The PDK used here is ASAP7 with modified .lib files: the timing, capacitance and power values were changed, while the .lef, .gds and wire RC files are unchanged. All results below are for the modified .lib, and differ from what the original PDK gives.

$ cat src/rtl/lcdi_seq_ctrl_if.sv
// Pixel handshake bundle between the LCDI sequencer, the pixel-window source
// and the result sink.
interface lcdi_seq_ctrl_if;
    logic in_valid;
    logic in_ready;
    logic out_valid;
    logic out_ready;

    // Environment side: offers pixels and accepts results.
    modport master (
        output in_valid,
        output out_ready,
        input  in_ready,
        input  out_valid
    );

    // Sequencer side.
    modport slave (
        input  in_valid,
        input  out_ready,
        output in_ready,
        output out_valid
    );
endinterface

$ cat src/rtl/lcdi_seq_ctrl.sv
// LCDI per-pixel sequencer: steps the 3-bit stage code for each accepted pixel,
// tracks column/row within the frame and routes border pixels straight from
// STATE1 to STATE7, skipping the interpolation stages.
module lcdi_seq_ctrl #(
    parameter int IMG_W = 640,
    parameter int IMG_H = 480,
    parameter int COL_W = 10,
    parameter int ROW_W = 9
) (
    input  logic             clk,
    input  logic             rst_n,
    input  logic             frame_start,
    lcdi_seq_ctrl_if.slave   hs,
    output logic [2:0]       LCDI_state,
    output logic [COL_W-1:0] col,
    output logic [ROW_W-1:0] row,
    output logic             border,
    output logic             line_end,
    output logic             frame_done,
    output logic             busy
);

    typedef enum logic [2:0] {
        LCDI_STATE0 = 3'd0,
        LCDI_STATE1 = 3'd1,
        LCDI_STATE2 = 3'd2,
        LCDI_STATE3 = 3'd3,
        LCDI_STATE4 = 3'd4,
        LCDI_STATE5 = 3'd5,
        LCDI_STATE6 = 3'd6,
        LCDI_STATE7 = 3'd7
    } state_t;

    localparam logic [COL_W-1:0] LAST_COL = COL_W'(IMG_W - 1);
    localparam logic [ROW_W-1:0] LAST_ROW = ROW_W'(IMG_H - 1);

    state_t           state_q, state_d;
    logic             busy_q, busy_d;
    logic [COL_W-1:0] col_q, col_d;
    logic [ROW_W-1:0] row_q, row_d;
    logic             border_q, border_d;
    logic             line_end_q, line_end_d;
    logic             frame_done_q, frame_done_d;

    // State and position registers with synchronous active-low reset.
    always_ff @(posedge clk) begin
        if (!rst_n) begin
            state_q      <= LCDI_STATE0;
            busy_q       <= 1'b0;
            col_q        <= '0;
            row_q        <= '0;
            border_q     <= 1'b0;
            line_end_q   <= 1'b0;
            frame_done_q <= 1'b0;
        end else begin
            state_q      <= state_d;
            busy_q       <= busy_d;
            col_q        <= col_d;
            row_q        <= row_d;
            border_q     <= border_d;
            line_end_q   <= line_end_d;
            frame_done_q <= frame_done_d;
        end
    end

    // Next-state logic: arming, accept, stage stepping and pixel retire.
    always_comb begin
        state_d      = state_q;
        busy_d       = busy_q;
        col_d        = col_q;
        row_d        = row_q;
        border_d     = border_q;
        line_end_d   = 1'b0;
        frame_done_d = 1'b0;
        case (state_q)
            LCDI_STATE0: begin
                if (!busy_q) begin
                    // Idle: only frame_start matters; in_valid is ignored.
                    if (frame_start) begin
                        busy_d = 1'b1;
                        col_d  = '0;
                        row_d  = '0;
                    end else begin
                        state_d = LCDI_STATE0;
                    end
                end else if (hs.in_valid) begin
                    state_d  = LCDI_STATE1;
                    border_d = (col_q == '0) || (col_q == LAST_COL) ||
                               (row_q == '0) || (row_q == LAST_ROW);
                end else begin
                    state_d = LCDI_STATE0;
                end
            end
            LCDI_STATE1: state_d = border_q ? LCDI_STATE7 : LCDI_STATE2;
            LCDI_STATE2: state_d = LCDI_STATE3;
            LCDI_STATE3: state_d = LCDI_STATE4;
            LCDI_STATE4: state_d = LCDI_STATE5;
            LCDI_STATE5: state_d = LCDI_STATE6;
            LCDI_STATE6: state_d = LCDI_STATE7;
            LCDI_STATE7: begin
                if (hs.out_ready) begin
                    state_d = LCDI_STATE0;
                    if (col_q == LAST_COL) begin
                        col_d      = '0;
                        line_end_d = 1'b1;
                        if (row_q == LAST_ROW) begin
                            // Last pixel of the frame: busy drops at this edge,
                            // so a coincident frame_start cannot re-arm.
                            row_d        = '0;
                            frame_done_d = 1'b1;
                            busy_d       = 1'b0;
                        end else begin
                            row_d = row_q + ROW_W'(1);
                        end
                    end else begin
                        col_d = col_q + COL_W'(1);
                    end
                end else begin
                    state_d = LCDI_STATE7;
                end
            end
            default: state_d = LCDI_STATE0;
        endcase
    end

    assign hs.in_ready  = busy_q && (state_q == LCDI_STATE0);
    assign hs.out_valid = (state_q == LCDI_STATE7);
    assign LCDI_state   = state_q;
    assign col          = col_q;
    assign row          = row_q;
    assign border       = border_q;
    assign line_end     = line_end_q;
    assign frame_done   = frame_done_q;
    assign busy         = busy_q;

endmodule

$ cat src/flat_wrapper.sv
// flat-port wrapper written by rule: the top's interface ports become plain ports
module lcdi_seq_ctrl_flat 
#(
    parameter int IMG_W = 640,
    parameter int IMG_H = 480,
    parameter int COL_W = 10,
    parameter int ROW_W = 9
)
  (clk, rst_n, frame_start, LCDI_state, col, row, border, line_end, frame_done, busy, hs_in_valid, hs_out_ready, hs_in_ready, hs_out_valid);
  lcdi_seq_ctrl_if hs_i ();
  input  logic clk;
  input  logic rst_n;
  input  logic frame_start;
  output logic [2:0] LCDI_state;
  output logic [COL_W-1:0] col;
  output logic [ROW_W-1:0] row;
  output logic border;
  output logic line_end;
  output logic frame_done;
  output logic busy;
  input wire logic [$bits(hs_i.in_valid)-1:0] hs_in_valid;
  input wire logic [$bits(hs_i.out_ready)-1:0] hs_out_ready;
  output wire logic [$bits(hs_i.in_ready)-1:0] hs_in_ready;
  output wire logic [$bits(hs_i.out_valid)-1:0] hs_out_valid;
  assign hs_i.in_valid = hs_in_valid;
  assign hs_i.out_ready = hs_out_ready;
  assign hs_in_ready = hs_i.in_ready;
  assign hs_out_valid = hs_i.out_valid;
  lcdi_seq_ctrl #(.IMG_W(IMG_W), .IMG_H(IMG_H), .COL_W(COL_W), .ROW_W(ROW_W)) u_core (.clk(clk), .rst_n(rst_n), .frame_start(frame_start), .hs(hs_i), .LCDI_state(LCDI_state), .col(col), .row(row), .border(border), .line_end(line_end), .frame_done(frame_done), .busy(busy));
endmodule
$ cat config.mk
export PLATFORM = asap7
export DESIGN_NAME = lcdi_seq_ctrl_flat
export DESIGN_NICKNAME = d
export VERILOG_FILES = /design/src/rtl/lcdi_seq_ctrl_if.sv /design/src/rtl/lcdi_seq_ctrl.sv /design/src/flat_wrapper.sv
export SDC_FILE = /design/constraint.sdc
export NUM_CORES = 1
export LEC_CHECK = 0
export ABC_AREA = 1
export BC_NLDM_LIB_FILES = /design/modified/asap7sc7p5t_AO_RVT_FF_nldm_211120.lib /design/modified/asap7sc7p5t_INVBUF_RVT_FF_nldm_220122.lib /design/modified/asap7sc7p5t_OA_RVT_FF_nldm_211120.lib /design/modified/asap7sc7p5t_SIMPLE_RVT_FF_nldm_211120.lib /design/modified/asap7sc7p5t_SEQ_RVT_FF_nldm_220123.lib
export BUFFER_PORTS_ARGS = -buffer_cell BUFx3_ASAP7_75t_R
export CORE_UTILIZATION = 55
export CORNER = BC
export CTS_CLUSTER_DIAMETER = 15
export DETAILED_ROUTE_END_ITERATION = 10
export HOLD_SLACK_MARGIN = 15.0
export PLACE_DENSITY = 0.85
export SKIP_CTS_REPAIR_TIMING = 1
export SYNTH_ARGS = -nofsm -noshare
export SYNTH_HDL_FRONTEND = slang
export SYNTH_SLANG_ARGS = --single-unit
$ cat constraint.sdc
# times in ps, capacitances in fF
create_clock -name clk -period 190 [get_ports clk]
set_input_delay 9.5 -clock clk [delete_from_list [all_inputs] [get_ports clk]]
set_output_delay 9.5 -clock clk [all_outputs]
set_load 5 [all_outputs]
$ cat asap7_excerpts/config.mk
# Excerpt of asap7/config.mk
# The design's config.mk overrides what is set with ?=.
export DONT_USE_CELLS          = *x1p*_ASAP7* *xp*_ASAP7*
export DONT_USE_CELLS          += SDF* ICG*
export MIN_ROUTING_LAYER       ?= M2
export MIN_CLK_ROUTING_LAYER   ?= M4
export MAX_ROUTING_LAYER       ?= M7
$ cat asap7_excerpts/tech.lef
# Excerpt of asap7/lef/asap7_tech_1x_201209.lef
LAYER M1
  TYPE ROUTING ;
  DIRECTION VERTICAL ;
  PITCH 0.036 ;
  WIDTH 0.018 ;
END M1
LAYER M2
  TYPE ROUTING ;
  DIRECTION HORIZONTAL ;
  WIDTH 0.018 ;
  PITCH 0.045 0.036 ;
END M2
LAYER M3
  TYPE ROUTING ;
  DIRECTION VERTICAL ;
  PITCH 0.036 ;
  WIDTH 0.018 ;
END M3
LAYER M4
  TYPE ROUTING ;
  DIRECTION HORIZONTAL ;
  PITCH 0.048 ;
  WIDTH 0.024 ;
END M4
LAYER M5
  TYPE ROUTING ;
  DIRECTION VERTICAL ;
  PITCH 0.048 ;
  WIDTH 0.024 ;
END M5
LAYER M6
  TYPE ROUTING ;
  DIRECTION HORIZONTAL ;
  PITCH 0.064 ;
  WIDTH 0.032 ;
END M6
LAYER M7
  TYPE ROUTING ;
  DIRECTION VERTICAL ;
  PITCH 0.064 ;
  WIDTH 0.032 ;
  TYPE ROUTING ;
  DIRECTION VERTICAL ;
END M7
# Excerpt of asap7/lef/asap7sc7p5t_28_R_1x_220121a.lef
SITE asap7sc7p5t
  CLASS CORE ;
  SIZE 0.054 BY 0.270 ;
END asap7sc7p5t
$ cat asap7_excerpts/setRC.tcl
# Excerpt of asap7/setRC.tcl
# Resistance in kohm and capacitance in fF, per um of wire. Final timing uses extracted values instead.
set_layer_rc -layer M2 -resistance 4.62311E-02 -capacitance 1.84542E-01
set_layer_rc -layer M3 -resistance 3.63251E-02 -capacitance 1.53955E-01
set_layer_rc -layer M4 -resistance 2.03083E-02 -capacitance 1.89434E-01
set_layer_rc -layer M5 -resistance 1.93005E-02 -capacitance 1.71593E-01
set_layer_rc -layer M6 -resistance 1.18619E-02 -capacitance 1.76146E-01
set_layer_rc -layer M7 -resistance 1.25311E-02 -capacitance 1.47030E-01
set_wire_rc -signal -resistance 3.23151E-02 -capacitance 1.73323E-01
set_wire_rc -clock -resistance 5.13971E-02 -capacitance 1.44549E-01
$ cat asap7_excerpts/modified/cells.lib
/* modified .lib (not the original values) */
/* Excerpt of the modified library that the flow read. Cells: for some kinds of gate, the type with
   the most instances after synthesis of the first run. It also covers part of the worst setup path
   after synthesis of the first run. Some of that path's arcs have their delay table, with only the
   index points near the path's slews and loads. The other tables are samples, cut to their first
   index points. All files have the units and conditions of the first. Everything else is left out.
   */
/* /design/modified/asap7sc7p5t_AO_RVT_FF_nldm_211120.lib (modified) */
library (asap7sc7p5t_AO_RVT_FF_nldm_211120) {
  delay_model : table_lookup;
  capacitive_load_unit (1,ff);
  leakage_power_unit : "1pW";
  time_unit : "1ps";
  voltage_unit : "1V";
  nom_voltage : 0.77;
  lu_table_template (delay_template_7x7_x1) {
    variable_1 : input_net_transition;
    variable_2 : total_output_net_capacitance;
  }
  cell (AOI21x1_ASAP7_75t_R) {
    area : 0.11664;
    leakage_power () {
      value : 56.5548;
    }
    pin (Y) {
      direction : output;
      function : "(!A1 * !B) + (!A2 * !B)";
      timing () {
        related_pin : "A1";
        timing_sense : negative_unate;
        timing_type : combinational;
        cell_rise (delay_template_7x7_x1) {
          index_1 ("5, 10");
          index_2 ("0.36, 0.72");
          values ( \
            "6.26655, 7.35459", \
            "7.25377, 8.46334" \
          );
        }
      }
    }
    pin (A1) {
      direction : input;
      capacitance : 1.153;
    }
    pin (A2) {
      direction : input;
      capacitance : 1.01349;
    }
    pin (B) {
      direction : input;
      capacitance : 1.15471;
    }
  }
}
/* /design/modified/asap7sc7p5t_INVBUF_RVT_FF_nldm_220122.lib (modified) */
library (asap7sc7p5t_INVBUF_RVT_FF_nldm_211120) {
  lu_table_template (delay_template_7x7_x1) {
    variable_1 : input_net_transition;
    variable_2 : total_output_net_capacitance;
  }
  power_lut_template (power_template_7x7_x1) {
    variable_1 : input_transition_time;
    variable_2 : total_output_net_capacitance;
  }
  cell (BUFx12f_ASAP7_75t_R) {
    area : 0.26244;
    pin (Y) {
      direction : output;
      function : "A";
      timing () {
        related_pin : "A";
        timing_sense : positive_unate;
        timing_type : combinational;
        cell_rise (delay_template_7x7_x1) {
          index_1 ("10, 20");
          index_2 ("11.52, 23.04");
          values ( \
            "9.84451, 11.9324", \
            "11.4758, 13.5725" \
          );
        }
      }
    }
    pin (A) {
      direction : input;
      capacitance : 2.31556;
    }
  }
  cell (BUFx2_ASAP7_75t_R) {
    area : 0.0729;
    leakage_power () {
      value : 93.9369;
    }
    pin (Y) {
      direction : output;
      function : "A";
    }
    pin (A) {
      direction : input;
      capacitance : 0.513567;
    }
  }
  cell (INVx1_ASAP7_75t_R) {
    area : 0.04374;
    leakage_power () {
      value : 40.1179;
    }
    pin (Y) {
      direction : output;
      function : "!A";
      internal_power () {
        related_pin : "A";
        rise_power (power_template_7x7_x1) {
          index_1 ("5, 10");
          index_2 ("0.72, 1.44");
          values ( \
            "0.184215, 0.189724", \
            "0.177367, 0.180683" \
          );
        }
      }
    }
    pin (A) {
      direction : input;
      capacitance : 0.779436;
    }
  }
  cell (INVx5_ASAP7_75t_R) {
    area : 0.10206;
    pin (Y) {
      direction : output;
      function : "!A";
      timing () {
        related_pin : "A";
        timing_sense : negative_unate;
        timing_type : combinational;
        cell_fall (delay_template_7x7_x1) {
          index_1 ("5, 10, 20");
          index_2 ("2.88, 5.76");
          values ( \
            "3.9526, 5.25572", \
            "4.86935, 6.52994", \
            "6.06948, 8.29807" \
          );
        }
      }
    }
    pin (A) {
      direction : input;
      capacitance : 3.6804;
    }
  }
}
/* /design/modified/asap7sc7p5t_OA_RVT_FF_nldm_211120.lib (modified) */
library (asap7sc7p5t_OA_RVT_FF_nldm_211120) {
  lu_table_template (delay_template_7x7_x1) {
    variable_1 : input_net_transition;
    variable_2 : total_output_net_capacitance;
  }
  cell (OA21x2_ASAP7_75t_R) {
    area : 0.10206;
    leakage_power () {
      value : 137.336;
    }
    pin (Y) {
      direction : output;
      function : "(A1 * B) + (A2 * B)";
      timing () {
        related_pin : "A1";
        timing_sense : positive_unate;
        timing_type : combinational;
        cell_rise (delay_template_7x7_x1) {
          index_1 ("5, 10, 20");
          index_2 ("1.44, 2.88");
          values ( \
            "15.3067, 17.7833", \
            "16.737, 19.2141", \
            "19.4792, 21.9308" \
          );
        }
      }
    }
    pin (A1) {
      direction : input;
      capacitance : 0.69256;
    }
    pin (A2) {
      direction : input;
      capacitance : 0.726309;
    }
    pin (B) {
      direction : input;
      capacitance : 0.71268;
    }
  }
}
/* /design/modified/asap7sc7p5t_SIMPLE_RVT_FF_nldm_211120.lib (modified) */
library (asap7sc7p5t_SIMPLE_RVT_FF_nldm_250407) {
  lu_table_template (delay_template_7x7) {
    variable_1 : input_net_transition;
    variable_2 : total_output_net_capacitance;
  }
  power_lut_template (power_template_7x7) {
    variable_1 : input_transition_time;
    variable_2 : total_output_net_capacitance;
  }
  cell (AND3x1_ASAP7_75t_R) {
    area : 0.08748;
    cell_leakage_power : 50.941;
    leakage_power () {
      value : 50.941;
    }
    pin (Y) {
      direction : output;
      function : "(A * B * C)";
      timing () {
        related_pin : "A";
        timing_sense : positive_unate;
        timing_type : combinational;
        cell_rise (delay_template_7x7) {
          index_1 ("5, 10");
          index_2 ("0.72, 1.44");
          values ( \
            "13.7896, 16.0307", \
            "14.8889, 17.1176" \
          );
        }
      }
    }
    pin (A) {
      direction : input;
      capacitance : 0.607589;
    }
    pin (B) {
      direction : input;
      capacitance : 0.569576;
    }
    pin (C) {
      direction : input;
      capacitance : 0.600238;
    }
  }
  cell (NAND2x1_ASAP7_75t_R) {
    area : 0.08748;
    cell_leakage_power : 62.0694;
    leakage_power () {
      value : 62.0694;
    }
    pin (Y) {
      direction : output;
      function : "(!A) + (!B)";
      timing () {
        related_pin : "A";
        timing_sense : negative_unate;
        timing_type : combinational;
        cell_rise (delay_template_7x7) {
          index_1 ("5, 10");
          index_2 ("0.72, 1.44, 2.88");
          values ( \
            "6.97945, 8.78148, 12.2844", \
            "8.45458, 10.2674, 13.7941" \
          );
        }
      }
    }
    pin (A) {
      direction : input;
      capacitance : 1.29478;
    }
    pin (B) {
      direction : input;
      capacitance : 1.29666;
    }
  }
  cell (NOR2x1_ASAP7_75t_R) {
    area : 0.08748;
    cell_leakage_power : 52.2951;
    leakage_power () {
      value : 52.2951;
    }
    pin (Y) {
      direction : output;
      function : "(!A * !B)";
      timing () {
        related_pin : "B";
        timing_sense : negative_unate;
        timing_type : combinational;
        cell_fall (delay_template_7x7) {
          index_1 ("5, 10, 20");
          index_2 ("0.72, 1.44, 2.88, 5.76");
          values ( \
            "3.74698, 4.93219, 7.18965, 11.5822", \
            "4.61093, 5.89701, 8.17648, 12.5969", \
            "5.72669, 7.42723, 10.1467, 14.6323" \
          );
        }
      }
      internal_power () {
        related_pin : "B";
        rise_power (power_template_7x7) {
          index_1 ("5, 10, 20");
          index_2 ("0.72, 1.44");
          values ( \
            "0.466222, 0.476996", \
            "0.454242, 0.463178", \
            "0.452126, 0.456659" \
          );
        }
      }
    }
    pin (A) {
      direction : input;
      capacitance : 0.882446;
    }
    pin (B) {
      direction : input;
      capacitance : 0.894394;
    }
  }
  cell (OR4x1_ASAP7_75t_R) {
    area : 0.10206;
    cell_leakage_power : 83.9968;
    leakage_power () {
      value : 83.9968;
    }
    pin (Y) {
      direction : output;
      function : "(A) + (B) + (C) + (D)";
      timing () {
        related_pin : "A";
        timing_sense : positive_unate;
        timing_type : combinational;
        cell_rise (delay_template_7x7) {
          index_1 ("5, 10");
          index_2 ("0.72, 1.44, 2.88");
          values ( \
            "7.95459, 9.597, 12.6772", \
            "9.09116, 10.7355, 13.8248" \
          );
        }
      }
    }
    pin (A) {
      direction : input;
      capacitance : 0.683207;
    }
    pin (B) {
      direction : input;
      capacitance : 0.638191;
    }
    pin (C) {
      direction : input;
      capacitance : 0.636827;
    }
    pin (D) {
      direction : input;
      capacitance : 0.655661;
    }
  }
  cell (XOR2x2_ASAP7_75t_R) {
    area : 0.16038;
    cell_leakage_power : 206.613;
    leakage_power () {
      value : 206.613;
    }
    pin (Y) {
      direction : output;
      function : "(A * !B) + (!A * B)";
      timing () {
        related_pin : "A";
        timing_sense : non_unate;
        timing_type : combinational;
        cell_rise (delay_template_7x7) {
          index_1 ("5, 10");
          index_2 ("1.44, 2.88, 5.76");
          values ( \
            "15.2561, 16.9635, 19.87", \
            "16.2252, 17.9353, 20.8413" \
          );
        }
      }
    }
    pin (A) {
      direction : input;
      capacitance : 1.06553;
    }
    pin (B) {
      direction : input;
      capacitance : 1.15746;
    }
  }
}
/* /design/modified/asap7sc7p5t_SEQ_RVT_FF_nldm_220123.lib (modified) */
library (asap7sc7p5t_SEQ_RVT_FF_nldm_220123) {
  lu_table_template (delay_template_7x7) {
    variable_1 : input_net_transition;
    variable_2 : total_output_net_capacitance;
  }
  power_lut_template (passive_power_template_7x1) {
    variable_1 : input_transition_time;
  }
  cell (DFFHQNx1_ASAP7_75t_R) {
    area : 0.2916;
    leakage_power () {
      value : 103.982;
    }
    pin (QN) {
      direction : output;
      function : "IQN";
      timing () {
        related_pin : "CLK";
        timing_sense : non_unate;
        timing_type : rising_edge;
        cell_rise (delay_template_7x7) {
          index_1 ("5, 10");
          index_2 ("2.88, 5.76, 11.52, 23.04");
          values ( \
            "36.153, 43.9021, 57.4666, 83.312", \
            "37.4614, 45.2279, 58.8036, 84.6392" \
          );
        }
      }
    }
    pin (CLK) {
      direction : input;
      capacitance : 0.407168;
      internal_power () {
        when : "(!D * !QN)";
        fall_power (passive_power_template_7x1) {
          index_1 ("5, 10, 20");
          values ( \
            "0.781034, 0.774729, 0.769118" \
          );
        }
      }
    }
    pin (D) {
      direction : input;
      capacitance : 0.484653;
    }
    ff (IQN,IQNN) {
      clocked_on : "CLK";
      next_state : "!D";
    }
  }
}
(results with the modified .lib)
## Word level (Yosys, flattened, before mapping)

Index checks and enable logic that the tools add are counted.

- Add/sub/neg operators: 2
- $mul: 0
- Divide/modulo/power cells: 0
- Order comparisons: 0
- Equal/unequal tests: 15
- Shift operators: 0
- Multiplexer cells: 25
- Bitwise gates (word level): 0
- Reduce and logical (&&, ||, !) cells: 14

Operators by type and width:

| kind | count |
|---|---|
| 9-bit two-way mux | 5 |
| 10-bit two-way mux | 4 |
| 3-bit one-hot mux with 8 select lines | 1 |
| 10-bit one-hot mux with 2 select lines | 1 |
| 9-bit one-hot mux with 2 select lines | 1 |
| 3-bit equality test, second input constant | 4 |
| 3-bit two-way mux | 4 |
| 4-bit AND reduction | 3 |
| 10-bit by 1-bit adder with 10-bit output, second input constant | 1 |
| 10-bit equality test, second input constant | 1 |
| 10-bit zero test | 1 |
| 9-bit by 1-bit adder with 9-bit output, second input constant | 1 |
| 9-bit equality test, second input constant | 1 |
| 9-bit zero test | 1 |
| 1-bit two-way mux | 8 |
| 3-bit by 2-bit equality test with 1-bit output, second input constant | 2 |
| 2-bit != test, second input constant | 3 |
| 3-bit AND reduction | 2 |
| 5-bit AND reduction | 1 |
| 2-bit by 1-bit != test with 1-bit output, second input constant | 2 |
| 3-bit by 1-bit equality test with 1-bit output, second input constant | 1 |
| 3-bit zero test | 1 |
| 1-bit logical OR | 3 |
| 3-bit by 2-bit != test with 1-bit output, second input constant | 1 |
| 3 further kinds | 3 |

- Register bits after elaboration: 26
- Bits in latches: 0
- Bits in writable memories: 0
- Bits in read-only memories: 0
- Output and inout port bits: 28
- Logic and storage cells: 63
- Memories: 0

## Logic depth before layout (Yosys ltp)

Gate-level depths: netlist of the first run.

- Depth after elaboration: 5
- Mapped depth: 11
- Gate-level depth less buffers: 10

## Worst setup path after synthesis of the first run

No wires, ideal clock.

- Path kind: register -> register
- Start: register u_core.state_q[0] (netlist: u_core.LCDI_state[0])
- End: register u_core.row_q[5] (netlist: u_core.row[5])
- Setup time: 12.7 ps
- Arrival time: 133.9 ps
- Data required time: 177.3 ps
- Slack: 43.4 ps
- Stages on the path, launching flop included: 12
- Buffers on the path: 1
- Period minus slack after synthesis: 146.6 ps
- Cells stage by stage: DFFHQNx1 NOR2x2 INVx4 NOR2x2 INVx3 NOR2x2 NOR2x2 BUFx12f INVx5 NOR2x1 NOR2x1 NOR2x2

- Longest elaborated chain between the ends: 3
- Elaborated cells between the ends (all ways): 9

Ends and longest elaborated chain:

| element | line | RTL |
|---|---|---|
| start: declaration | lcdi_seq_ctrl.sv:37 | `state_t state_q, state_d;` |
| start signal: assignment | lcdi_seq_ctrl.sv:56 | `state_q <= state_d;` |
| 3-bit equality test (*) | -- |  |
| via hs_out_valid | flat_wrapper.sv:24 | `output wire logic [$bits(hs_i.out_valid)-1:0] hs_out_valid;` |
| 2-bit by 1-bit != test with 1-bit output (no source line), or another cell as far along | -- |  |
| 5-bit AND reduction (no source line) | -- |  |
| end signal: assignment | lcdi_seq_ctrl.sv:59 | `row_q <= row_d;` |
| end: declaration | lcdi_seq_ctrl.sv:40 | `logic [ROW_W-1:0] row_q, row_d;` |

Mark *: on every way through the listed nets, which the timed path passes. The rest lies on a longest branch.
A chain may end at the register's enable or synchronous reset.

## Worst setup path after layout of the first run

- Start: register u_core.state_q[0] (netlist: u_core.LCDI_state[0])
- End: register u_core.row_q[0] (netlist: u_core.row[0])

- Longest elaborated chain between the ends: 3
- Elaborated cells between the ends (all ways): 9

Ends and longest elaborated chain:

| element | line | RTL |
|---|---|---|
| 3-bit equality test / 3-bit zero test (equally long branches) | lcdi_seq_ctrl.sv:75 | `case (state_q)` |
| 2-bit by 1-bit != test with 1-bit output (no source line), or another cell as far along | -- |  |
| 5-bit AND reduction (no source line) | -- |  |

Parallel ways exist; a longest one is shown, timed or not.

## Cells and area after synthesis of the first run, for the excerpt's cell types

Instances and area:

| cell type | count | total area (um2) |
|---|---|---|
| NOR2x1 | 52 | 4.549 |
| INVx1 | 34 | 1.487 |
| DFFHQNx1 | 26 | 7.582 |
| NAND2x1 | 10 | 0.875 |
| OA21x2 | 8 | 0.816 |
| AOI21x1 | 7 | 0.816 |
| OR4x1 | 4 | 0.408 |
| AND3x1 | 4 | 0.350 |
| XOR2x2 | 3 | 0.481 |
| INVx5 | 2 | 0.204 |
| BUFx2 | 2 | 0.146 |
| BUFx12f | 1 | 0.262 |
| other types (15) | 64 | 8.311 |
| total | 217 | 26.288 |

## Worst setup path after synthesis of the first run, arc by arc

No wires, ideal clock.

- Path kind: register -> register
- Launch clock arrival: 0.0 ps

Arcs:

| cell type | arc | edges | slew at the input (ps) | fanout | load capacitance (fF) | arc delay (ps) |
|---|---|---|---|---|---|---|
| DFFHQNx1 | CLK -> QN | rise -> rise | 0.0 | 4 | 7.03 | 45.6 |
| NOR2x2 | A -> Y | rise -> fall | 41.7 | 3 | 4.44 | 12.9 |
| INVx4 | A -> Y | fall -> rise | 14.8 | 5 | 5.35 | 8.8 |
| NOR2x2 | B -> Y | rise -> fall | 10.9 | 5 | 10.44 | 12.0 |
| INVx3 | A -> Y | fall -> rise | 19.9 | 4 | 4.60 | 10.6 |
| NOR2x2 | A -> Y | rise -> fall | 13.1 | 2 | 2.93 | 7.3 |
| NOR2x2 | B -> Y | fall -> rise | 8.6 | 2 | 4.12 | 7.0 |
| BUFx12f | A -> Y | rise -> rise | 11.3 | 10 | 14.24 | 10.5 |
| INVx5 | A -> Y | rise -> fall | 7.8 | 3 | 3.56 | 4.8 |
| NOR2x1 | A -> Y | fall -> rise | 5.5 | 1 | 0.89 | 4.8 |
| NOR2x1 | B -> Y | rise -> fall | 6.2 | 1 | 1.80 | 5.7 |
| NOR2x2 | B -> Y | fall -> rise | 8.6 | 1 | 0.48 | 3.7 |

- Arrival time: 133.9 ps
- Data required time: 177.3 ps
- Slack: 43.4 ps

(results with the modified .lib)
==> key figures, run 1 <==
Placement
  – Placed Cells: 296
  – Setup slack at placement: 27.6 ps
  – Port Buffers: 32
  – Post-DP HPWL: 354 um
  – GP Congestion: 0.494

Clock tree
  – CTS tree: built
  – Worst-path clk slew: 18 ps
  – CTS Sinks: 26
  – Max clock buf depth: 2
  – Total CTS buffers: 3
  – Clock H-tree levels: 1
  – Worst skew pair latency: 22 ps
  – Clock Tree Root: BUFx2

Timing
  – Hold Violations, Final: 0
  – Worst relative slew slack: 0.860
  – Final Critical Period: 161 ps
  – Slew Limit Fails: 0
  – Final setup viols: 0
  – Worst-margin pin slew: 44.7 ps
  – Fin crit share: 0.846
  – Setup Skew: 2.00 ps
  – RSZ-0062 raised after global routing: false
  – Final setup margin: 29.3 ps
  – Fmax: 6220 MHz
  – Setup_tns: 0 ps

Global routing
  – Vias in the first global route: 1,690
  – GR Util All Layers: 0.0691
  – Largest net degree at the start of global routing: 14
  – First-pass GRT wire length: 717 um
  – Grt total ovfl: 0

Setup path
  – Crit path launch: u_core.LCDI_state[0]
  – WP data required: 207 ps
  – FF-to-FF path depth: 8
  – Worst Setup EP: u_core.row[0]
  – Worst r2r src: u_core.LCDI_state[0]
  – Worst-path fanout max: 11
  – Crit. End Element: flop
  – CP startpoint kind: flop
  – RR Endpoint: u_core.row[0]
  – Slack of the worst reg-to-reg path: 29 ps
  – CP Class: reg2reg
  – Critical Path AT: 178 ps

Power and ir drop
  – Total Power: 0.742 mW
  – Maximum vdd drop: 6.72 mV
  – Pwr/cell area: 24,100 nW/um^2
  – Static leakage: 18.8 nW

Cells and area
  – FF/Latch Area: 7.58 sq um
  – Non-Filler Instances: 306
  – Area occupied by multi-input gates: 15.8 sq um
  – Fillers: 248
  – Count of nets after finishing: 263
  – Proportion of layout cells with a drive suffix above 1: 0.340
  – ANT cells: 0
  – Area Growth Syn to Fin: 17.3%

Route
  – Via density: 5.70
  – Pre-Repair DR Iteration Count: 2
  – Wire length per cell: 1.40 um
  – Vias: 1,743
  – DRT antenna net count: 0
  – M2 wire length: 183 um
  – Wire length on M4: 27 um
  – Initial DRC count: 11
  – Wirelength, routed: 428 um
  – M3 WL: 208 um
  – DRC Markers: 0

Yosys
  – Synth cell types: 27
  – Synthesized instance count: 217
  – Net count after synthesis: 222
  – Synth warnings: 1
  – Share of flip-flops with an asynchronous set or reset: 0
  – Register bit total from synthesis: 26
  – Ys flop type: DFFHQNx1
  – Mapped Area: 26.3 sq um
  – Sequential area share after synthesis: 0.288
  – Avg Cell Area, Syn: 0.121 sq um

Floorplan
  – Die X: 8.91 um
  – Starting Density: 0.568
  – Core ar.: 46.3 sq um
  – Die height: 8.91 um
  – Die ar.: 79.4 sq um
  – # rows: 25
  – I/O pin cnt: 33

Status
  – Status: completed

Job
  – MaxCap Viol Count: 0

Hold path
  – Min-delay src: hs_out_ready
  – Type of the tightest min-delay check: in2reg
[logic make-up (layout without fill, tap and decap cells)]
| kind of cell | count (synthesis) | in the layout | share of synthesized area |
|---|---|---|---|
| AOI/OAI and AO/OA | 20 | 20 | 0.0876 |
| and+or+nand+nor | 117 | 117 | 0.494 |
| xor gates and xnor gates | 3 | 3 | 0.0183 |
| DFF | 26 | 26 | 0.288 |
| buffers and inverters | 51 | 90 | 0.111 |
[routing by layer]
layer,part of all wire,track usage,up-vias
M1,-,-,745
M2,0.43,0.160,922
M3,0.49,0.136,60
M4,0.063,0.0236,16
M5,0.021,0.0154,0
M6,0,0,0
M7,0,0,-
[final cells by class]
cell class / instances / share of cell area
Inverter: 47 / 0.0780
Timing Repair Buffer: 40 / 0.110
Multi-Input combinational cell: 140 / 0.512
Clock buffer: 3 / 0.00709
Sequential cell: 26 / 0.246
Tap cell: 50 / 0.0473
[how the worst min path moves through the flow]
stage	end	depth (start not counted)
6_report	u_core.LCDI_state[1]	4
5_1_grt	u_core.LCDI_state[0]	5
4_1_cts	u_core.border	3
3_5_place_dp	u_core.border	3
3_3_place_gp	u_core.border	3
2_1_floorplan	u_core.border	3
[critical path: stages (launching register included)]
cell	delay, ps
DFFHQNx1	50
NOR2x2	13
INVx4	9
NOR3x1	12
NOR2x2	15
NOR2x2	20
NOR2x2	14
INVx3	8
AOI21x1	9
[cell usage in the layout (no fill, tap or decap), types with 2 or more instances in the layout]
master	synthesis	final
INVx1	34	34
NAND2x2	3	3
AOI21x1	7	7
OA21x2	8	8
AND4x2	2	2
NOR2x1	52	52
OR3x1	2	2
XOR2x2	3	3
INVx2	7	7
AND4x1	2	2
DFFHQNx1	26	26
AND3x1	4	4
OR4x1	4	4
BUFx3	0	33
AOI211x1	2	2
NOR3x1	22	22
OAI21x1	2	2
BUFx2	2	10
INVx3	3	3
NOR2x2	13	13
NAND2x1	10	10
AND2x2	2	2
INVx5	2	2
[stage by stage]
stage	hold WS (ps)	util	instance area, sq um
after detailed placement	22.4	0.650	30.1
after CTS	-3.01	0.655	30.3
after floorplan	22.5	-	26.3
after global placement	22.5	0.650	30.1
final	16.9	0.666	30.8
after global routing	17.8	0.666	30.8
[cell usage after synthesis, types with 3 or more instances]
cell | count | area [sq um]
NOR2x1 | 52 | 4.55
INVx1 | 34 | 1.49
DFFHQNx1 | 26 | 7.58
NOR3x1 | 22 | 3.53
NOR2x2 | 13 | 1.90
NAND2x1 | 10 | 0.875
OA21x2 | 8 | 0.816
AOI21x1 | 7 | 0.816
INVx2 | 7 | 0.408
AND3x1 | 4 | 0.350
OR4x1 | 4 | 0.408
INVx3 | 3 | 0.219
NAND2x2 | 3 | 0.437
XOR2x2 | 3 | 0.481
[report_power, final]
| part | switching (mW) | internal [mW] | total, mW |
|---|---|---|---|
| registers | 0.0370 | 0.267 | 0.304 |
| clock network | 0.0523 | 0.0153 | 0.0676 |
| logic | 0.249 | 0.121 | 0.370 |
[registers in the layout, summed over array words and instances, names as in the netlist]
signal             flops
u_core.LCDI_state      3
u_core.border          1
u_core.busy            1
u_core.col            10
u_core.frame_done      1
u_core.line_end        1
u_core.row             9
Power figures use the tool's default switching activity.
==> run 2: changes to the inputs <==
--- a/config.mk
+++ b/config.mk
@@ -8,12 +8,12 @@
 export ABC_AREA = 1
 export BC_NLDM_LIB_FILES = /design/modified/asap7sc7p5t_AO_RVT_FF_nldm_211120.lib /design/modified/asap7sc7p5t_INVBUF_RVT_FF_nldm_220122.lib /design/modified/asap7sc7p5t_OA_RVT_FF_nldm_211120.lib /design/modified/asap7sc7p5t_SIMPLE_RVT_FF_nldm_211120.lib /design/modified/asap7sc7p5t_SEQ_RVT_FF_nldm_220123.lib
 export BUFFER_PORTS_ARGS = -buffer_cell BUFx3_ASAP7_75t_R
-export CORE_UTILIZATION = 55
+export CORE_UTILIZATION = 51
 export CORNER = BC
 export CTS_CLUSTER_DIAMETER = 15
 export DETAILED_ROUTE_END_ITERATION = 10
 export HOLD_SLACK_MARGIN = 15.0
-export PLACE_DENSITY = 0.85
+export PLACE_DENSITY = 0.83
 export SKIP_CTS_REPAIR_TIMING = 1
 export SYNTH_ARGS = -nofsm -noshare
 export SYNTH_HDL_FRONTEND = slang
==> constraint.sdc (replaced) <==
# times in ps, capacitances in fF
create_clock -name clk -period 147 [get_ports clk]
set_input_delay 7.35 -clock clk [delete_from_list [all_inputs] [get_ports clk]]
set_output_delay 7.35 -clock clk [all_outputs]
set_load 5 [all_outputs]
(results with the modified .lib)
==> key figures, run 2 (synthesized netlist as in run 1, its figures left out) <==
Placement
  – Port Buffers: 32 (unchanged)
  – GP Congestion: 0.515 (+4.3%)
  – Post-DP HPWL: 368 um (+4.1%)
  – Placed Cells: 306 (+3.4%)

Floorplan
  – I/O pin cnt: 33 (unchanged)
  – Die height: 9.18 um (+3.0%)
  – # rows: 26 (+4.0%)
  – Die X: 9.18 um (+3.0%)
  – Core ar.: 50.0 sq um (+8.1%)
  – Die ar.: 84.3 sq um (+6.1%)
  – Starting Density: 0.525 (-0.0425)

Cells and area
  – Fillers: 277 (+12%)
  – Count of nets after finishing: 272 (+3.4%)
  – Non-Filler Instances: 318 (+3.9%)
  – Max reg flops: 10 (unchanged)
  – Commonest non-fill, non-tap cell in the layout: NOR2x1
  – Area Growth Syn to Fin: 21.5%
  – ANT cells: 0 (unchanged)
  – Proportion of layout cells with a drive suffix above 1: 0.372 (+0.0323)
  – Most frequent cells in the layout: NOR2x1 (52), BUFx3 (40), INVx1 (34)

Setup path
  – FF-to-FF path depth: 11 (+3)
  – Worst-path fanout max: 9 (-2)
  – CP Class: reg2reg
  – CP startpoint kind: flop
  – Crit. End Element: flop
  – Critical Path AT: 158 ps (-20 ps)
  – WP data required: 163 ps (-44 ps)

Power and ir drop
  – Sequential share of power: 0.371 (-0.039)
  – Static leakage: 20.1 nW (+6.9%)
  – Clock power frac: 0.109 (+0.018)
  – Switching Share: 0.443 (-0.0129)
  – Total Power: 1.01 mW (+37%)
  – Maximum vdd drop: 6.92 mV (+2.9%)
  – Comb pwr share: 0.520 (+0.021)
  – Pint: 0.565 mW (+40%)
  – Pwr/cell area: 31,700 nW/um^2 (+32%)
  – Switch Pwr: 0.449 mW (+33%)

Timing
  – Fin crit share: 0.965 (+0.119)
  – Slew Limit Fails: 0 (unchanged)
  – Fmax: 7050 MHz (+13%)
  – Final setup viols: 0 (unchanged)
  – Final Critical Period: 142 ps (-18.8 ps)
  – Worst relative slew slack: 0.884 (+0.0232)
  – Hold Violations, Final: 0 (unchanged)
  – Worst-margin pin slew: 37.2 ps (-7.44 ps)
  – RSZ-0062 raised after global routing: false
  – Setup Skew: 2.66 ps (+0.668 ps)

Global routing
  – Largest net degree at the start of global routing: 15 (+1)
  – GR Util All Layers: 0.0671 (-0.00204)
  – Vias in the first global route: 1,759 (+4.1%)
  – Grt total ovfl: 0 (unchanged)
  – First-pass GRT wire length: 745 um (+3.9%)

Clock tree
  – Clock H-tree levels: 1 (unchanged)
  – Total CTS buffers: 3 (unchanged)
  – CTS tree: built
  – Worst-path clk slew: 19 ps (about the same)
  – Max clock buf depth: 2 (unchanged)
  – Clock Tree Root: BUFx2
  – CTS Sinks: 26 (unchanged)
  – Worst skew pair latency: 23 ps (about the same)

Status
  – Status: completed

Route
  – DRC Markers: 0 (unchanged)
  – Wire length per cell: 1.38 um (-1.1%)
  – Wirelength, routed: 440 um (+2.8%)
  – DRT antenna net count: 0 (unchanged)
  – Initial DRC count: 30 (+19)
  – Via density: 5.61 (-1.6%)
  – Pre-Repair DR Iteration Count: 2 (unchanged)
  – Vias: 1,783 (+2.3%)

Job
  – MaxCap Viol Count: 0 (unchanged)

Hold path
  – Type of the tightest min-delay check: in2reg
  – Hold path depth: 6 (+2)
==> run 2: changes by cell type in the layout (fill, tap and decap cells not counted) <==
| cell | previous run | this run |
|---|---|---|
| BUFx3 | 33 | 40 |
| BUFx2 | 10 | 11 |
| BUFx4f | 0 | 1 |
| NAND2x2 | 3 | 4 |
| DFFHQNx1 | 26 | 25 |
| DFFHQNx2 | 0 | 1 |
| NAND2x1 | 10 | 9 |
| BUFx8 | 0 | 1 |
==> run 2: layout make-up <==
class / instances / area, sq um / share of cell area
multi-input cells: 140 / 15.8 / 0.496
flip-flops and latches: 26 / 7.60 / 0.238
repair buffers: 49 / 4.20 / 0.131
inverters: 47 / 2.41 / 0.0753
well taps: 52 / 1.52 / 0.0475
clock buffers: 4 / 0.394 / 0.0123
==> run 2: path summary, 6_finish.rpt <==
kind	startpoint	to	slack (ps)
setup / recovery	u_core.LCDI_state[1]	u_core.row[5]	5
hold / removal	frame_start	u_core.LCDI_state[2]	16
setup reg to reg	u_core.LCDI_state[1]	u_core.row[5]	5
hold reg to reg	u_core.col[9]	u_core.col[9]	40
==> run 2: power groups by stage <==
| stage | sequential, mW | clock (mW) | combinational [mW] |
|---|---|---|---|
| global placement | 0.386 | 0 | 0.517 |
| global route | 0.378 | 0.118 | 0.552 |
| finish | 0.377 | 0.110 | 0.527 |
| CTS | 0.375 | 0.112 | 0.522 |
| detailed placement | 0.387 | 0 | 0.520 |
| floorplan | 0.399 | 0 | 0.424 |
==> run 2: critical path, stage by stage, from the launching register on <==
cell and delay [ps]:
DFFHQNx2 45, NOR2x2 10, INVx4 8, NOR2x2 9
INVx3 10, NOR2x2 7, NOR2x2 7, BUFx4f 14
INVx5 6, NOR2x1 5, NOR2x1 6, NOR2x2 4
==> run 2: per-layer routing <==
| layer | GRT usage | wire [um] | vias up |
|---|---|---|---|
| M1 | - | - | 764 |
| M2 | 0.141 | 172 | 930 |
| M3 | 0.141 | 225 | 69 |
| M4 | 0.0206 | 25 | 20 |
| M5 | 0.0205 | 15 | 0 |
| M6 | 0 | 0 | 0 |
| M7 | 0 | 0 | - |
==> run 2: through the flow <==
stage	setup TNS [ps]	worst slack (ps)	cell area, sq um	util	hold WS (ps)
global route	0	0.903	31.9	0.638	16.2
global placement	0	1.98	30.9	0.617	19.8
finish	0	5.09	31.9	0.638	15.8
floorplan	0	0.447	26.3	-	20.4
CTS	0	0.949	31.3	0.625	-5.76
detailed placement	-1.10	-0.802	30.9	0.617	19.9
==> run 3: changes to the inputs <==
--- a/config.mk
+++ b/config.mk
@@ -5,10 +5,9 @@
 export SDC_FILE = /design/constraint.sdc
 export NUM_CORES = 1
 export LEC_CHECK = 0
-export ABC_AREA = 1
 export BC_NLDM_LIB_FILES = /design/modified/asap7sc7p5t_AO_RVT_FF_nldm_211120.lib /design/modified/asap7sc7p5t_INVBUF_RVT_FF_nldm_220122.lib /design/modified/asap7sc7p5t_OA_RVT_FF_nldm_211120.lib /design/modified/asap7sc7p5t_SIMPLE_RVT_FF_nldm_211120.lib /design/modified/asap7sc7p5t_SEQ_RVT_FF_nldm_220123.lib
 export BUFFER_PORTS_ARGS = -buffer_cell BUFx3_ASAP7_75t_R
-export CORE_UTILIZATION = 51
+export CORE_UTILIZATION = 50
 export CORNER = BC
 export CTS_CLUSTER_DIAMETER = 15
 export DETAILED_ROUTE_END_ITERATION = 10
(results with the modified .lib)
==> key figures, run 3 <==
Yosys
  – Simple-Gate Fraction of Synth Area: 0.331 (-0.164)
  – Top cells by count, synth: INVx1 (29), DFFHQNx1 (26), AND3x1 (14)
  – Synthesized-area fraction occupied by adder cells: 0 (unchanged)
  – Sequential area share after synthesis: 0.359 (+0.0705)
  – Complex-gate fraction of the synthesized area: 0.173 (+0.0849)
  – Synth top area cells: DFFHQNx1 (36%), INVx1 (6.0%), AND3x1 (5.8%), OR3x1 (5.4%), AND2x2 (5.0%)
  – Register bit total from synthesis: 26 (unchanged)
  – Area share of the largest cell type after synthesis: 0.359 (+0.0705)
  – Share of flip-flops with an asynchronous set or reset: 0 (unchanged)
  – Synth warnings: 1 (unchanged)
  – Avg Cell Area, Syn: 0.118 sq um (-2.6%)
  – Top-count cell post-synth: INVx1
  – Synth cell types: 30 (+11%)
  – Mapped Area: 21.1 sq um (-20%)
  – Post-synthesis xor/xnor area fraction: 0.0228 (+0.00447)
  – Synthesized instance count: 179 (-18%)
  – Post-synth top area cell: DFFHQNx1
  – Ys flop type: DFFHQNx1
  – Net count after synthesis: 184 (-17%)
  – Main combinational cell family by area after synthesis: simple AND/OR/NAND/NOR gates

Route
  – DRC Markers: 0 (unchanged)
  – Wire length per cell: 1.49 um (+7.7%)
  – Pre-Repair DR Iteration Count: 2 (unchanged)
  – Initial DRC count: 22 (-27%)
  – Via density: 6.27 (+12%)
  – DRT antenna net count: 0 (unchanged)
  – Vias: 1,855 (+4.0%)
  – Wirelength, routed: 441 um (+0.23%)

Timing
  – Final setup margin: -0.984 ps (-6.07 ps)
  – Setup Skew: 2.07 ps (-0.593 ps)
  – Hold Violations, Final: 0 (unchanged)
  – Worst relative slew slack: 0.907 (+0.0236)
  – Worst-margin pin slew: 29.7 ps (-7.56 ps)
  – Final Critical Period: 148 ps (+6.07 ps)
  – Setup_tns: -1.64 ps (-1.64 ps)
  – Slew Limit Fails: 0 (unchanged)
  – RSZ-0062 raised after global routing: true
  – Fin crit share: 1.01 (+0.0413)
  – Fmax: 6760 MHz (-4.1%)
  – Final setup viols: 2 (+2)

Cells and area
  – Commonest non-fill, non-tap cell in the layout: BUFx3
  – Count of nets after finishing: 256 (-5.9%)
  – ANT cells: 0 (unchanged)
  – Most frequent cells in the layout: BUFx3 (69), INVx1 (29), DFFHQNx1 (26)
  – Fillers: 213 (-23%)
  – Max reg flops: 10 (unchanged)
  – Proportion of layout cells with a drive suffix above 1: 0.456 (+0.0838)
  – Area Growth Syn to Fin: 36.0%

Placement
  – Port Buffers: 32 (unchanged)
  – Setup slack at placement: -3.61 ps (-2.81 ps)
  – Post-DP HPWL: 348 um (-5.5%)
  – GP Congestion: 0.499 (-3.1%)

Setup path
  – CP startpoint kind: flop
  – WP data required: 162 ps (about the same)
  – Slack of the worst reg-to-reg path: -1 ps (-6 ps)
  – Crit. End Element: flop
  – Critical Path AT: 163 ps (+5 ps)
  – RR Endpoint: u_core.row[2]
  – Crit path launch: u_core.LCDI_state[1]
  – CP Class: reg2reg
  – FF-to-FF path depth: 7 (-4)
  – Worst-path fanout max: 6 (-3)
  – Worst r2r src: u_core.LCDI_state[1]

Power and ir drop
  – Switch Pwr: 0.145 mW (-68%)
  – Clock power frac: 0.205 (+0.096)
  – Static leakage: 20.6 nW (+2.7%)
  – Pint: 0.386 mW (-32%)
  – Sequential share of power: 0.564 (+0.193)
  – Switching Share: 0.272 (-0.171)
  – Maximum vdd drop: 6.44 mV (-6.8%)
  – Comb pwr share: 0.231 (-0.289)
  – Pwr/cell area: 18,500 nW/um^2 (-42%)

Hold path
  – Worst Hold Endpoint: u_core.col[9]
  – Type of the tightest min-delay check: in2reg
  – Hold path depth: 4 (-2)
  – Min-delay src: rst_n

Floorplan
  – Die height: 8.50 um (-7.4%)
  – Core ar.: 39.9 sq um (-20%)
  – Starting Density: 0.529 (+0.00406)
  – Die X: 8.50 um (-7.4%)
  – # rows: 23 (-12%)
  – I/O pin cnt: 33 (unchanged)
  – Die ar.: 72.3 sq um (-14%)

Global routing
  – Vias in the first global route: 1,647 (-6.4%)
  – Largest net degree at the start of global routing: 15 (unchanged)
  – M4 GRT Util: 0.0244 (+0.00383)
  – Grt total ovfl: 0 (unchanged)
  – GR Util All Layers: 0.0764 (+0.00925)
  – Most Used Layer, Global Route: M2
  – M2 usage: 0.173 (+0.0313)
  – First-pass GRT wire length: 702 um (-5.8%)
  – GR Util M3: 0.152 (+0.0114)

Clock tree
  – Worst-path clk slew: 18 ps (about the same)
  – Clock H-tree levels: 1 (unchanged)
  – Worst skew pair latency: 23 ps (about the same)
  – CTS tree: built
  – Max clock buf depth: 2 (unchanged)
  – Clock Tree Root: BUFx2
  – CTS Sinks: 26 (unchanged)
  – Total CTS buffers: 3 (unchanged)

Status
  – Failing checks: negative setup slack
  – Status: finished with violations

Job
  – MaxCap Viol Count: 0 (unchanged)
==> run 3: changes by cell type after synthesis, moves of 5 or more <==
cell	delta
NOR2x1	-41
NOR3x1	-21
NOR2x2	-13
OR3x1	+11
AND2x2	+10
AND3x1	+10
AO21x1	+8
INVx2	-7
AOI21x1	-5
BUFx2	+5
INVx1	-5
==> run 3: metal layers <==
metal	share of wire	wire (um)
M7	0	0
M6	0	0
M5	0.043	19
M4	0.098	43
M3	0.49	217
M2	0.37	161
==> run 3: power groups by stage <==
stage	Combinational, mW	Clock, mW	Sequential [mW]
after detailed placement	0.114	0	0.310
after global routing	0.127	0.117	0.299
after CTS	0.114	0.109	0.299
after global placement	0.113	0	0.310
final	0.123	0.109	0.299
after floorplan	0.0868	0	0.308
==> run 3: how the worst max path moves through the flow <==
stage                                to  slack [ps]
after floorplan           u_core.row[8]         -16
after global placement    u_core.row[3]          -1
after detailed placement  u_core.row[3]          -4
after CTS                 u_core.row[2]          -2
after global routing      u_core.row[2]          -7
final                     u_core.row[2]          -1
==> run 3: layout make-up <==
type | instances | area [sq um] | share of cell area
Clock buffer | 4 | 0.394 | 0.0137
Inverter | 30 | 1.37 | 0.0477
Multi-Input combinational cell | 112 | 11.3 | 0.393
Sequential cell | 26 | 7.58 | 0.264
Tap cell | 46 | 1.34 | 0.0467
Timing Repair Buffer | 78 | 6.77 | 0.235
==> run 3: through the flow <==
stage	total power [mW]	util	cells	hold slack [ps]	area, sq um
after floorplan	0.395	-	179	11.8	21.3
after global placement	0.423	0.688	281	23.1	27.4
after detailed placement	0.424	0.688	281	23.4	27.4
after CTS	0.523	0.697	285	-2.33	27.8
after global routing	0.543	0.720	296	14.8	28.7
final	0.531	0.720	296	14.4	28.7
==> run 3: critical path: stages, from the launching register on <==
cell and delay, ps:
DFFHQNx1 35, OR3x2 25, INVx5 6, AO21x2 19
OAI21x1 14, BUFx3 14, OR3x1 17, AOI22x1 10
==> run 3: cell families after synthesis <==
group                     after synthesis
AOI/OAI and AO/OA                      33
buffers and inverters                  41
DFF                                    26
and+or+nand+nor                        76
xor gates and xnor gates                3
